==> src/rtl/o_ddr_serializer_if.sv <==
// Parallel word handshake into the DDR serializer: DATA carries all lanes, valid/ready per word.
interface o_ddr_serializer_if #(
   parameter int DW = 8
);
   logic [DW-1:0] DATA;
   logic          DATA_VALID;
   logic          DATA_READY;

   modport master (output DATA, output DATA_VALID, input DATA_READY);
   modport slave  (input DATA, input DATA_VALID, output DATA_READY);
endinterface

==> src/rtl/o_ddr_serializer.sv <==
// Multi-lane DDR serializer: word accepted at posedge k shows bit0/bit1 in cycle k+1, then 2 bits/cycle.
// One-entry holding register; DATA_READY drops while it is full and the shifter cannot take it.
module o_ddr_serializer #(
   parameter int   WIDTH      = 8,
   parameter int   CHANNELS   = 1,
   parameter logic IDLE_VALUE = 1'b0
) (
   input  logic                C,
   input  logic                R,
   input  logic                E,
   o_ddr_serializer_if.slave   s_in,
   output logic [CHANNELS-1:0] Q,
   output logic                BUSY,
   output logic                UNDERFLOW
);

   localparam int HALF = WIDTH / 2;
   localparam int CW   = (HALF > 1) ? $clog2(HALF) : 1;
   localparam logic [CW-1:0]       LAST   = CW'(HALF - 1);
   localparam logic [CHANNELS-1:0] IDLE_V = {CHANNELS{IDLE_VALUE}};

   generate
      if ((WIDTH % 2) != 0 || WIDTH < 2 || WIDTH > 16) begin : g_bad_width
         $error("o_ddr_serializer: WIDTH must be even and within 2..16");
      end
      if (CHANNELS < 1 || CHANNELS > 16) begin : g_bad_channels
         $error("o_ddr_serializer: CHANNELS must be within 1..16");
      end
   endgenerate

   logic [WIDTH-1:0]    r_hold  [CHANNELS];
   logic [WIDTH-1:0]    r_shift [CHANNELS];
   logic [WIDTH-1:0]    w_next  [CHANNELS];
   logic [CHANNELS-1:0] r_p0;
   logic [CHANNELS-1:0] r_p1;
   logic [CHANNELS-1:0] r_n1;
   logic [CW-1:0]       r_cnt;
   logic                r_hold_full;
   logic                r_busy;
   logic                r_underflow;
   logic                w_last;
   logic                w_load;
   logic                w_ready;
   logic                w_accept;

   assign w_last   = (r_cnt == LAST);
   assign w_load   = r_hold_full & (~r_busy | w_last);
   assign w_ready  = E & ~R & (~r_hold_full | w_load);
   assign w_accept = w_ready & s_in.DATA_VALID;

   assign s_in.DATA_READY = w_ready;
   assign BUSY            = r_busy;
   assign UNDERFLOW       = r_underflow & E;

   // Each slot consumes two bits, so the next pair always sits at [1:0] after the shift.
   always_comb begin
      for (int n = 0; n < CHANNELS; n++) begin
         w_next[n] = r_shift[n] >> 2;
      end
   end

   always_ff @(posedge C or posedge R) begin
      if (R) begin
         for (int n = 0; n < CHANNELS; n++) begin
            r_hold[n]  <= '0;
            r_shift[n] <= '0;
         end
         r_p0        <= IDLE_V;
         r_p1        <= IDLE_V;
         r_cnt       <= '0;
         r_hold_full <= 1'b0;
         r_busy      <= 1'b0;
         r_underflow <= 1'b0;
      end else if (!E) begin
         r_underflow <= 1'b0;
      end else begin
         r_underflow <= 1'b0;
         if (w_accept) begin
            for (int n = 0; n < CHANNELS; n++) begin
               r_hold[n] <= s_in.DATA[n*WIDTH +: WIDTH];
            end
         end
         if (w_accept) begin
            r_hold_full <= 1'b1;
         end else if (w_load) begin
            r_hold_full <= 1'b0;
         end
         if (w_load) begin
            for (int n = 0; n < CHANNELS; n++) begin
               r_shift[n] <= r_hold[n];
               r_p0[n]    <= r_hold[n][0];
               r_p1[n]    <= r_hold[n][1];
            end
            r_cnt  <= '0;
            r_busy <= 1'b1;
         end else if (r_busy && !w_last) begin
            for (int n = 0; n < CHANNELS; n++) begin
               r_shift[n] <= w_next[n];
               r_p0[n]    <= w_next[n][0];
               r_p1[n]    <= w_next[n][1];
            end
            r_cnt <= r_cnt + CW'(1);
         end else if (r_busy) begin
            // Last slot went out and nothing is waiting: the stream ran dry.
            r_p0        <= IDLE_V;
            r_p1        <= IDLE_V;
            r_cnt       <= '0;
            r_busy      <= 1'b0;
            r_underflow <= 1'b1;
         end
      end
   end

   always_ff @(negedge C or posedge R) begin
      if (R) begin
         r_n1 <= IDLE_V;
      end else if (E) begin
         r_n1 <= r_p1;
      end
   end

   always_comb begin
      Q = IDLE_V;
      if (!R) begin
         Q = C ? r_p0 : r_n1;
      end
   end

endmodule

==> src/flat_wrapper.sv <==
// flat-port wrapper written by rule: the top's interface ports become plain ports
module o_ddr_serializer_flat 
#(
   parameter int   WIDTH      = 8,
   parameter int   CHANNELS   = 1,
   parameter logic IDLE_VALUE = 1'b0
)
  (C, R, E, Q, BUSY, UNDERFLOW, s_in_DATA, s_in_DATA_VALID, s_in_DATA_READY);
  o_ddr_serializer_if #(.DW(8)) s_in_i ();
  input  logic C;
  input  logic R;
  input  logic E;
  output logic [CHANNELS-1:0] Q;
  output logic BUSY;
  output logic UNDERFLOW;
  input wire logic [$bits(s_in_i.DATA)-1:0] s_in_DATA;
  input wire logic [$bits(s_in_i.DATA_VALID)-1:0] s_in_DATA_VALID;
  output wire logic [$bits(s_in_i.DATA_READY)-1:0] s_in_DATA_READY;
  assign s_in_i.DATA = s_in_DATA;
  assign s_in_i.DATA_VALID = s_in_DATA_VALID;
  assign s_in_DATA_READY = s_in_i.DATA_READY;
  o_ddr_serializer #(.WIDTH(WIDTH), .CHANNELS(CHANNELS), .IDLE_VALUE(IDLE_VALUE)) u_core (.C(C), .R(R), .E(E), .s_in(s_in_i), .Q(Q), .BUSY(BUSY), .UNDERFLOW(UNDERFLOW));
endmodule
==> config.mk <==
export PLATFORM = asap7
export DESIGN_NAME = o_ddr_serializer_flat
export DESIGN_NICKNAME = d
export VERILOG_FILES = /design/src/rtl/o_ddr_serializer_if.sv /design/src/rtl/o_ddr_serializer.sv /design/src/flat_wrapper.sv
export SDC_FILE = /design/constraint.sdc
export NUM_CORES = 1
export LEC_CHECK = 0
export ABC_AREA = 1
export BUFFER_PORTS_ARGS = -buffer_cell BUFx2_ASAP7_75t_R
export CORE_MARGIN = 2
export CORE_UTILIZATION = 55
export CORNER = WC
export DETAILED_ROUTE_END_ITERATION = 16
export PLACE_DENSITY = 0.77
export RECOVER_POWER = 100
export SLEW_MARGIN = 20
export SYNTH_ARGS = -nofsm -noshare
export SYNTH_HDL_FRONTEND = slang
export SYNTH_SLANG_ARGS = --single-unit
==> constraint.sdc <==
# times in ps, capacitances in fF
create_clock -name C -period 940 [get_ports C]
set_input_delay 94 -clock C [delete_from_list [all_inputs] [get_ports C]]
set_output_delay 94 -clock C [all_outputs]
set_load 1 [all_outputs]
-- Word level (Yosys, flattened, before mapping)
Index checks and enable logic that the tools add are counted.
- output and inout bits: 4
- logic and storage cells: 52
- input port bits: 12
- bits in registers: 24
- bitwise logic cells: 10
- eq/ne operators: 2
- reductions and logical operators: 10
- multiplexer cells: 20
- add/subtract/negate cells: 1
- operators by type and width (kind ; number):
    8-bit two-way mux ; 2
    1-bit two-way mux ; 15
    2-bit AND reduction ; 5
    2-bit two-way mux ; 3
    1-bit AND ; 5
    2-bit nonzero test ; 2
    1-bit inverter ; 3
    3-bit nonzero test ; 1
    2-bit by 1-bit adder with 2-bit output, second input constant ; 1
    2-bit equality test, second input constant ; 1
    2-bit by 1-bit inequality test with 1-bit output, second input constant ; 1
    1-bit OR ; 2
    1-bit logical AND ; 1
    1-bit zero test ; 1

-- Longest topological paths before layout
Gate-level depths: netlist of the first run.
- depth after elaboration: 8
- depth in mapped cells: 6
- gate-level depth less buffers: 6

==> results.json, run 1 <==
{
  "outcome": "finished, final reports clean",
  "grt_setup_unrepaired": "no",
  "overflow": 0,
  "sequential_power_share": 0.414,
  "setup_slack_of_the_most_critical_reg_to_reg_path_ps": 310,
  "crit_slowest_cell": "DFFASRHQNx1",
  "globalRouteTotalUtil": 0.0424,
  "std_cell_rows": 20,
  "slew_headroom": 0.523,
  "pin_count": 16,
  "hold-path-endpoint": "u_core.r_hold[1]",
  "yosys_warnings": 1,
  "hp-start": "s_in_DATA[1]",
  "worst_ir_drop_vdd_uv": 2790,
  "timing_worst_slew_pin_value_ps": 153,
  "critical-path-top-delay-family": "flip-flops",
  "critical_path_cell_count": 3,
  "timing.rr.start": "u_core.r_p1",
  "nNetsFinal": 187,
  "grt_pass1_wl_um": 486,
  "path_buf_inv": 1,
  "post_route_cells_drive_above_1_share": 0.155,
  "pleak_nw": 167,
  "postSynthRegisterBits": 22,
  "critPathCaptureType": "output port",
  "synthMostInstantiatedCell": "INVx1",
  "detailedRoute.firstIterationViolations": 3,
  "finalClockSkew_ps": 21.9,
  "clk_transition_reported_paths_ps": 65,
  "r2r_end": "u_core.r_n1",
  "avgRoutedWirePerCell_um": 1.33,
  "postSynthCellCount": 131,
  "timing.critical_path.fanout_max": 2,
  "grt_max_degree": 23,
  "syn-mean-instance-area_um2": 0.134,
  "clk-insertion-delay-late_ps": 113,
  "pwr-share-clk": 0.187,
  "ys_types": 16,
  "synth.cells.most_frequent": "INVx1 (33), OAI21x1 (27), DFFASRHQNx1 (22)",
  "drc": 0,
  "place.gp.congestion": 0.493,
  "post-synth-top-area-fraction": 0.475,
  "via_per_inst": 5.22,
  "hold_path_stages": 3,
  "reg2reg_depth": 2,
  "synth-seq-area-share": 0.475,
  "netlist_top_cells_area": "DFFASRHQNx1 (48%), OAI21x1 (18%), INVx1 (8.2%)",
  "required_ps": 846,
  "power_frac_comb": 0.400,
  "timing_hold_violations_final": 0,
  "firstDrtPassIters": 2,
  "cts_tree": "done",
  "critPathKind": "reg -> out",
  "portBuffers": 15,
  "netSwitchingPower_mw": 0.0369,
  "first_global_vias": 1135,
  "worst_hold_path_type": "in -> reg",
  "p_int_mw": 0.0496,
  "setup_total_negative_slack_ps": 0,
  "die_height_um": 9.65,
  "crit_chain": "AO21x1 -> AOI21x1 -> BUFx2",
  "count_of_inserted_antenna_diode_cells": 0,
  "p_total_mw": 0.0867,
  "max_cap_viol_count": 0,
  "post_cts_sizing": 0,
  "post_syn_area_um2": 17.6,
  "floorplan.die_area_um2": 93.1,
  "hpwl_um": 235,
  "vias": 1118,
  "drtAntennaViolNets": 0,
  "hold_fix_buffers_cts": 0,
  "layout_area_overhead_pct": 20.6,
  "floorplan.initialDensity": 0.584,
  "synth_async_sr_flop_share": 1.00,
  "ys.flop_type": "DFFASRHQNx1",
  "worst_setup_path_start_kind": "flop",
  "floorplan.die.width_um": 9.65,
  "power.density_cell_area_nw_per_um2": 4090,
  "worst_ep_arrival_time_ps": 787,
  "cts_setup_buffers": 0,
  "core_um2": 30.0,
  "routed_wirelength_um": 285,
  "startpoint": "u_core.r_n1",
  "timing.critical_path.slowest_cell_delay_ps": 101,
  "switching_share": 0.425,
  "synth_area_leader_cell": "DFFASRHQNx1",
  "final-setup-viol-count": 0,
  "slew_viol_final": 0
}
cell families after synthesis:
kind of cell / after synthesis / share of synthesized area
DFF: 22 / 0.475
and+or+nand+nor: 30 / 0.154
other: 1 / 0.00249
AOI/OAI and AO/OA: 41 / 0.267
buffers and inverters: 37 / 0.102
stage by stage:
step                      cells  hold slack [ps]  setup WS, ps  utilization  instance area (um2)
after detailed placement    206             98.3           193        0.688                 20.7
after floorplan             152             95.0           225            -                 18.5
after global placement      206             97.3           196        0.688                 20.7
after global routing        214             4.15          44.8        0.705                 21.2
final                       214             8.84          58.7        0.705                 21.2
after CTS                   214             8.45          58.5        0.706                 21.2
registers in the layout (all words and copies together), names as in the netlist:
signal	count
u_core.r_hold	8
u_core.r_n1	1
u_core.r_p0	1
u_core.BUSY	1
u_core.r_cnt	2
u_core.r_shift	6
u_core.r_p1	1
u_core.r_hold_full	1
u_core.r_underflow	1
tightest hold or removal path, delay by kind of cell:
kind	cells	cell delay, ps
buffers and inverters	2	36
AO/OA/AOI/OAI	1	13
worst max-delay path by stage:
stage	to
6_report	Q
3_5_place_dp	Q
2_1_floorplan	Q
3_3_place_gp	Q
5_1_grt	Q
4_1_cts	Q
final cells by class:
| class | count | area [um2] |
|---|---|---|
| Inverter | 34 | 1.56 |
| Fill cell | 173 | 8.86 |
| Tap cell | 40 | 1.17 |
| Timing Repair Buffer | 15 | 1.09 |
| Clock inverter | 3 | 0.160 |
| Tie cell | 22 | 0.962 |
| Sequential cell | 22 | 8.34 |
| Clock buffer | 7 | 0.510 |
| Multi-Input combinational cell | 71 | 7.38 |
routing by layer:
| metal | GRT usage | routed length [um] |
|---|---|---|
| M2 | 0.0827 | 98 |
| M7 | 0 | 0 |
| M6 | 0 | 0 |
| M5 | 0.0240 | 18 |
| M3 | 0.0736 | 135 |
| M4 | 0.0308 | 33 |
power by group through the flow:
| stage | Clock, mW | Combinational [mW] | Sequential [mW] |
|---|---|---|---|
| 2_1_floorplan | 0.00160 | 0.0316 | 0.0356 |
| 3_3_place_gp | 0.00221 | 0.0346 | 0.0363 |
| 3_5_place_dp | 0.00221 | 0.0351 | 0.0366 |
| 4_1_cts | 0.0162 | 0.0353 | 0.0360 |
| 5_1_grt | 0.0173 | 0.0371 | 0.0364 |
| 6_report | 0.0162 | 0.0346 | 0.0358 |
layout by cell type, fill, tap and decap left out, drive strengths merged:
master / Yosys / final
AOI22: 1 / 1
AOI21: 8 / 8
TIEHI: 1 / 22
BUF: 2 / 22
AND2: 1 / 1
OA21: 1 / 1
OAI21: 27 / 27
NOR2: 14 / 14
AO21: 4 / 4
NAND2: 14 / 14
INV: 35 / 37
AND4: 1 / 1
DFFASRHQN: 22 / 22
No activity file was read; power rests on OpenSTA's default activity.
==> inputs of run 2 (changes only) <==
Settings changed: CORE_MARGIN 2 to 1, PLACE_DENSITY 0.77 to default, PLACE_DENSITY_LB_ADDON from default to 0.05.
==> run 2 against run 1 <==
  * Non-clock buffer count stayed put
  * Final cell count stayed put
  * Critical endpoint unchanged
  * Wire length is 9.1% lower
  * Global-route usage is 2.1 points higher
  * Sequential power hardly changed
  * Largest cell class unchanged
  * Utilization is 0.34 points lower
  * Setup slack better by 7.4 ps
  * Final area is 0.48% higher
  * Largest power group unchanged
  * Critical path type unchanged
==> results.json, run 2 (same netlist as run 1, synthesis figures left out) <==
{
  "startpoint": "u_core.r_n1",
  "worst_ep_arrival_time_ps": 780,
  "outcome": "finished, final reports clean",
  "timing_hold_violations_final": 0,
  "vias": 1140,
  "hold_fix_buffers_cts": 0,
  "largest_registers": "u_core.r_hold (8), u_core.r_shift (6), u_core.r_cnt (2)",
  "post_route_cells_drive_above_1_share": 0.155,
  "timing.rr.start": "u_core.r_p1",
  "power.density_cell_area_nw_per_um2": 4150,
  "routed_wirelength_um": 259,
  "core_um2": 30.3,
  "required_ps": 846,
  "final-setup-viol-count": 0,
  "cts_tree": "done",
  "largest_register": "u_core.r_hold",
  "layout.cells.most_common": "INVx1",
  "hpwl_um": 211,
  "drc": 0,
  "grt_max_degree": 22,
  "clk-insertion-delay-late_ps": 112,
  "flip_flop_count_of_the_largest_register_all_copies_and_words_added": 8,
  "via_per_inst": 5.33,
  "critPathKind": "reg -> out",
  "grt_setup_unrepaired": "no",
  "die_height_um": 7.65,
  "setup_total_negative_slack_ps": 0,
  "floorplan.die.width_um": 7.65,
  "count_of_inserted_antenna_diode_cells": 0,
  "grt_pass1_wl_um": 458,
  "timing.critical_path.fanout_max": 2,
  "hp-start": "s_in_DATA[7]",
  "detailedRoute.firstIterationViolations": 8,
  "post_cts_sizing": 0,
  "floorplan.initialDensity": 0.579,
  "clk_transition_reported_paths_ps": 60,
  "std_cell_rows": 20,
  "layout_area_overhead_pct": 21.2,
  "floorplan.die_area_um2": 58.5,
  "slew_viol_final": 0,
  "first_global_vias": 1124,
  "layout_common_cells": "INVx1 (35), OAI21x1 (27), BUFx2 (22), DFFASRHQNx1 (22), TIEHIx1 (22)",
  "firstDrtPassIters": 2,
  "fillers": 161,
  "slew_headroom": 0.526,
  "worst_ir_drop_vdd_uv": 3120,
  "nNetsFinal": 187,
  "max_cap_viol_count": 0,
  "timing_worst_slew_pin_value_ps": 152,
  "place.gp.congestion": 0.491,
  "avgRoutedWirePerCell_um": 1.21,
  "pleak_nw": 169,
  "globalRouteTotalUtil": 0.0635,
  "finalClockSkew_ps": 22.2,
  "worst_setup_path_start_kind": "flop",
  "critPathCaptureType": "output port",
  "cts_setup_buffers": 0,
  "pin_count": 16,
  "drtAntennaViolNets": 0,
  "overflow": 0,
  "portBuffers": 15,
  "worst_hold_path_type": "in -> reg",
  "p_total_mw": 0.0884
}
-- run 2: cell count changes in the layout (fill, tap and decap cells not counted) --
cell | previous run | this run
BUFx8 | 0 | 1
INVx3 | 1 | 0
-- run 2: per-stage QoR --
| stage | setup slack, ps | util | std cells | cell area, um2 | hold slack (ps) |
|---|---|---|---|---|---|
| global placement | 197 | 0.681 | 206 | 20.7 | 97.1 |
| CTS | 63.6 | 0.703 | 214 | 21.3 | 9.54 |
| floorplan | 225 | - | 152 | 18.5 | 95.0 |
| finish | 66.1 | 0.701 | 214 | 21.3 | 11.6 |
| global route | 52.5 | 0.701 | 214 | 21.3 | 3.27 |
| detailed placement | 195 | 0.681 | 206 | 20.7 | 98.5 |
-- run 2: layout make-up --
class	count	area [um2]	area share
clock inverter	2	0.0875	0.00411
clock buffer	8	0.685	0.0322
tie	22	0.962	0.0452
tap	40	1.17	0.0548
sequential	22	8.34	0.392
timing repair buffer	15	1.09	0.0514
multi-input combinational	71	7.38	0.347
inverter	34	1.56	0.0733
-- run 2: power breakdown --
group          internal, mW  switching (mW)  leakage (nW)
registers            0.0306         0.00523          49.6
clock network       0.00917         0.00884          13.0
logic                0.0122          0.0221           106
-- run 2: metal layers --
layer  routed length, um  vias up  share of wire  GRT usage
M2                    87      603           0.34      0.127
M7                     0        -              0          0
M1                     -      462              -          -
M5                    10        0          0.039     0.0332
M3                   131       61           0.51      0.118
M4                    30       14           0.12     0.0375
M6                     0        0              0          0
-- run 2: path summary, 6_finish.rpt --
check                                   endpoint  slack [ps]  depth (start not counted)
worst max-delay path                           Q          66                          3
worst min-delay path            u_core.r_hold[7]          12                          3
worst max register to register       u_core.r_n1         312                          2
worst min register to register  u_core.r_hold[4]          95                          3
max in group asynchronous            u_core.r_n1         467                          2
min in group asynchronous            u_core.r_p0          56                          3
-- run 2: worst max-delay path: stages, from the launching register on --
cell and delay [ps]:
DFFASRHQNx1 98, AO21x1 43, AOI21x1 18, BUFx2 30
==> inputs of run 3 (changes only) <==
Settings changed: CORE_UTILIZATION 55 to 50.
==> run 3 against run 2 <==
  * Utilization is 6.5 points lower
  * Final cell count up 0.93%
  * Clock-buffer cell count stayed put
  * Combinational power about the same
  * Sequential share of layout area increased by 0.081 points
  * Die area rose by 7.3%
==> results.json, run 3 (same netlist as run 1, synthesis figures left out) <==
{
  "switching_share": 0.420,
  "grt_setup_unrepaired": "no",
  "timing_worst_slew_pin_value_ps": 152,
  "critPathCaptureType": "output port",
  "post_cts_sizing": 0,
  "detailedRoute.firstIterationViolations": 13,
  "cts_tree": "done",
  "worst_setup_path_start_kind": "flop",
  "outcome": "finished, final reports clean",
  "required_ps": 846,
  "portBuffers": 15,
  "std_cell_rows": 21,
  "hpwl_um": 218,
  "globalRouteTotalUtil": 0.0660,
  "sequential_power_share": 0.414,
  "grt_max_degree": 23,
  "worst_setup_timing_slack_at_the_placement_stage_ps": 194,
  "finalClockSkew_ps": 22.4,
  "wirelength_m2_um": 108,
  "drc": 0,
  "setup_total_negative_slack_ps": 0,
  "final-setup-viol-count": 0,
  "nNetsFinal": 187,
  "layout.cells.most_common": "INVx1",
  "overflow": 0,
  "worst_hold_path_type": "in -> reg",
  "max_cap_viol_count": 0,
  "setup_slack_of_the_most_critical_reg_to_reg_path_ps": 312,
  "slew_headroom": 0.526,
  "floorplan.die_area_um2": 62.8,
  "m3_routed_wirelength_um": 134,
  "clk-insertion-delay-late_ps": 111,
  "pin_count": 16,
  "critPathKind": "reg -> out",
  "p_int_mw": 0.0500,
  "timing_hold_violations_final": 0,
  "slew_viol_final": 0,
  "count_of_inserted_antenna_diode_cells": 0,
  "power.density_cell_area_nw_per_um2": 4080,
  "core_um2": 33.4,
  "grt_pass1_wl_um": 489,
  "largest_register": "u_core.r_hold",
  "flip_flop_count_of_the_largest_register_all_copies_and_words_added": 8,
  "die_height_um": 7.93,
  "floorplan.initialDensity": 0.526,
  "vias": 1142,
  "timing.critical_path.fanout_max": 2,
  "via_per_inst": 5.29,
  "routed_wirelength_um": 278,
  "dr_wl_m4_um": 19,
  "layout_area_overhead_pct": 20.9,
  "drtAntennaViolNets": 0,
  "postLayoutCoreUtil": 0.636,
  "netSwitchingPower_mw": 0.0364,
  "worst_ir_drop_vdd_uv": 2880,
  "largest_registers": "u_core.r_hold (8), u_core.r_shift (6), u_core.r_cnt (2)",
  "pleak_nw": 167,
  "fillers": 210,
  "final_area_um2": 21.2,
  "cts_setup_buffers": 0,
  "floorplan.die.width_um": 7.93,
  "place.gp.congestion": 0.472,
  "clk_transition_reported_paths_ps": 59,
  "layout_setup_ws_ps": 62.7,
  "post_route_cells_drive_above_1_share": 0.155,
  "avgRoutedWirePerCell_um": 1.29,
  "worst_ep_arrival_time_ps": 783,
  "pwr-share-clk": 0.184,
  "p_total_mw": 0.0866,
  "first_global_vias": 1164,
  "firstDrtPassIters": 2,
  "layout_common_cells": "INVx1 (35), OAI21x1 (27), BUFx2 (23), DFFASRHQNx1 (22), TIEHIx1 (22)",
  "hold_fix_buffers_cts": 0,
  "detailed_place.area_um2": 20.7,
  "power_frac_comb": 0.401
}
[run 3: cell count changes in the layout (fill, tap and decap cells not counted)]
cell,change
BUFx8,-1
BUFx2,+1
[run 3: final timing paths]
path	endpoint	cells past startpoint	from
max reg2reg	u_core.r_n1	2	u_core.r_p1
max	Q	3	u_core.r_n1
min reg2reg	u_core.r_hold[3]	3	u_core.r_hold[3]
max in group asynchronous	u_core.r_n1	3	R
min	u_core.r_hold[1]	3	s_in_DATA[1]
min in group asynchronous	u_core.r_p0	3	R
[run 3: critical path, stage by stage, from the launching register on]
cell and delay [ps]:
DFFASRHQNx1 100, AO21x1 43, AOI21x1 19, BUFx2 31
[run 3: power groups by stage]
stage | clock network [mW] | registers (mW) | logic (mW)
after floorplan | 0.00160 | 0.0356 | 0.0316
after global placement | 0.00221 | 0.0364 | 0.0346
after global routing | 0.0170 | 0.0363 | 0.0370
after detailed placement | 0.00221 | 0.0366 | 0.0351
final | 0.0159 | 0.0359 | 0.0348
after CTS | 0.0162 | 0.0360 | 0.0353
[run 3: area by class of cell]
cell class,count,area [um2],share of cell area
Sequential cell,22,8.34,0.393
Inverter,34,1.56,0.0735
Tap cell,42,1.22,0.0577
Clock inverter,2,0.0875,0.00412
Multi-Input combinational cell,71,7.38,0.348
Tie cell,22,0.962,0.0453
Clock buffer,8,0.583,0.0275
Timing Repair Buffer,15,1.09,0.0515
[run 3: per-stage QoR]
stage,std cells,hold slack [ps]
4_1_cts,216,11.5
5_1_grt,216,8.56
3_5_place_dp,208,98.4
2_1_floorplan,152,95.0
3_3_place_gp,208,97.5
6_report,216,12.9
[run 3: layer usage]
metal	vias up	part of all wire	track usage
M1	462	-	-
M2	611	0.39	0.135
M3	50	0.48	0.122
M4	19	0.068	0.0337
M5	0	0.054	0.0371
M6	0	0	0
M7	-	0	0
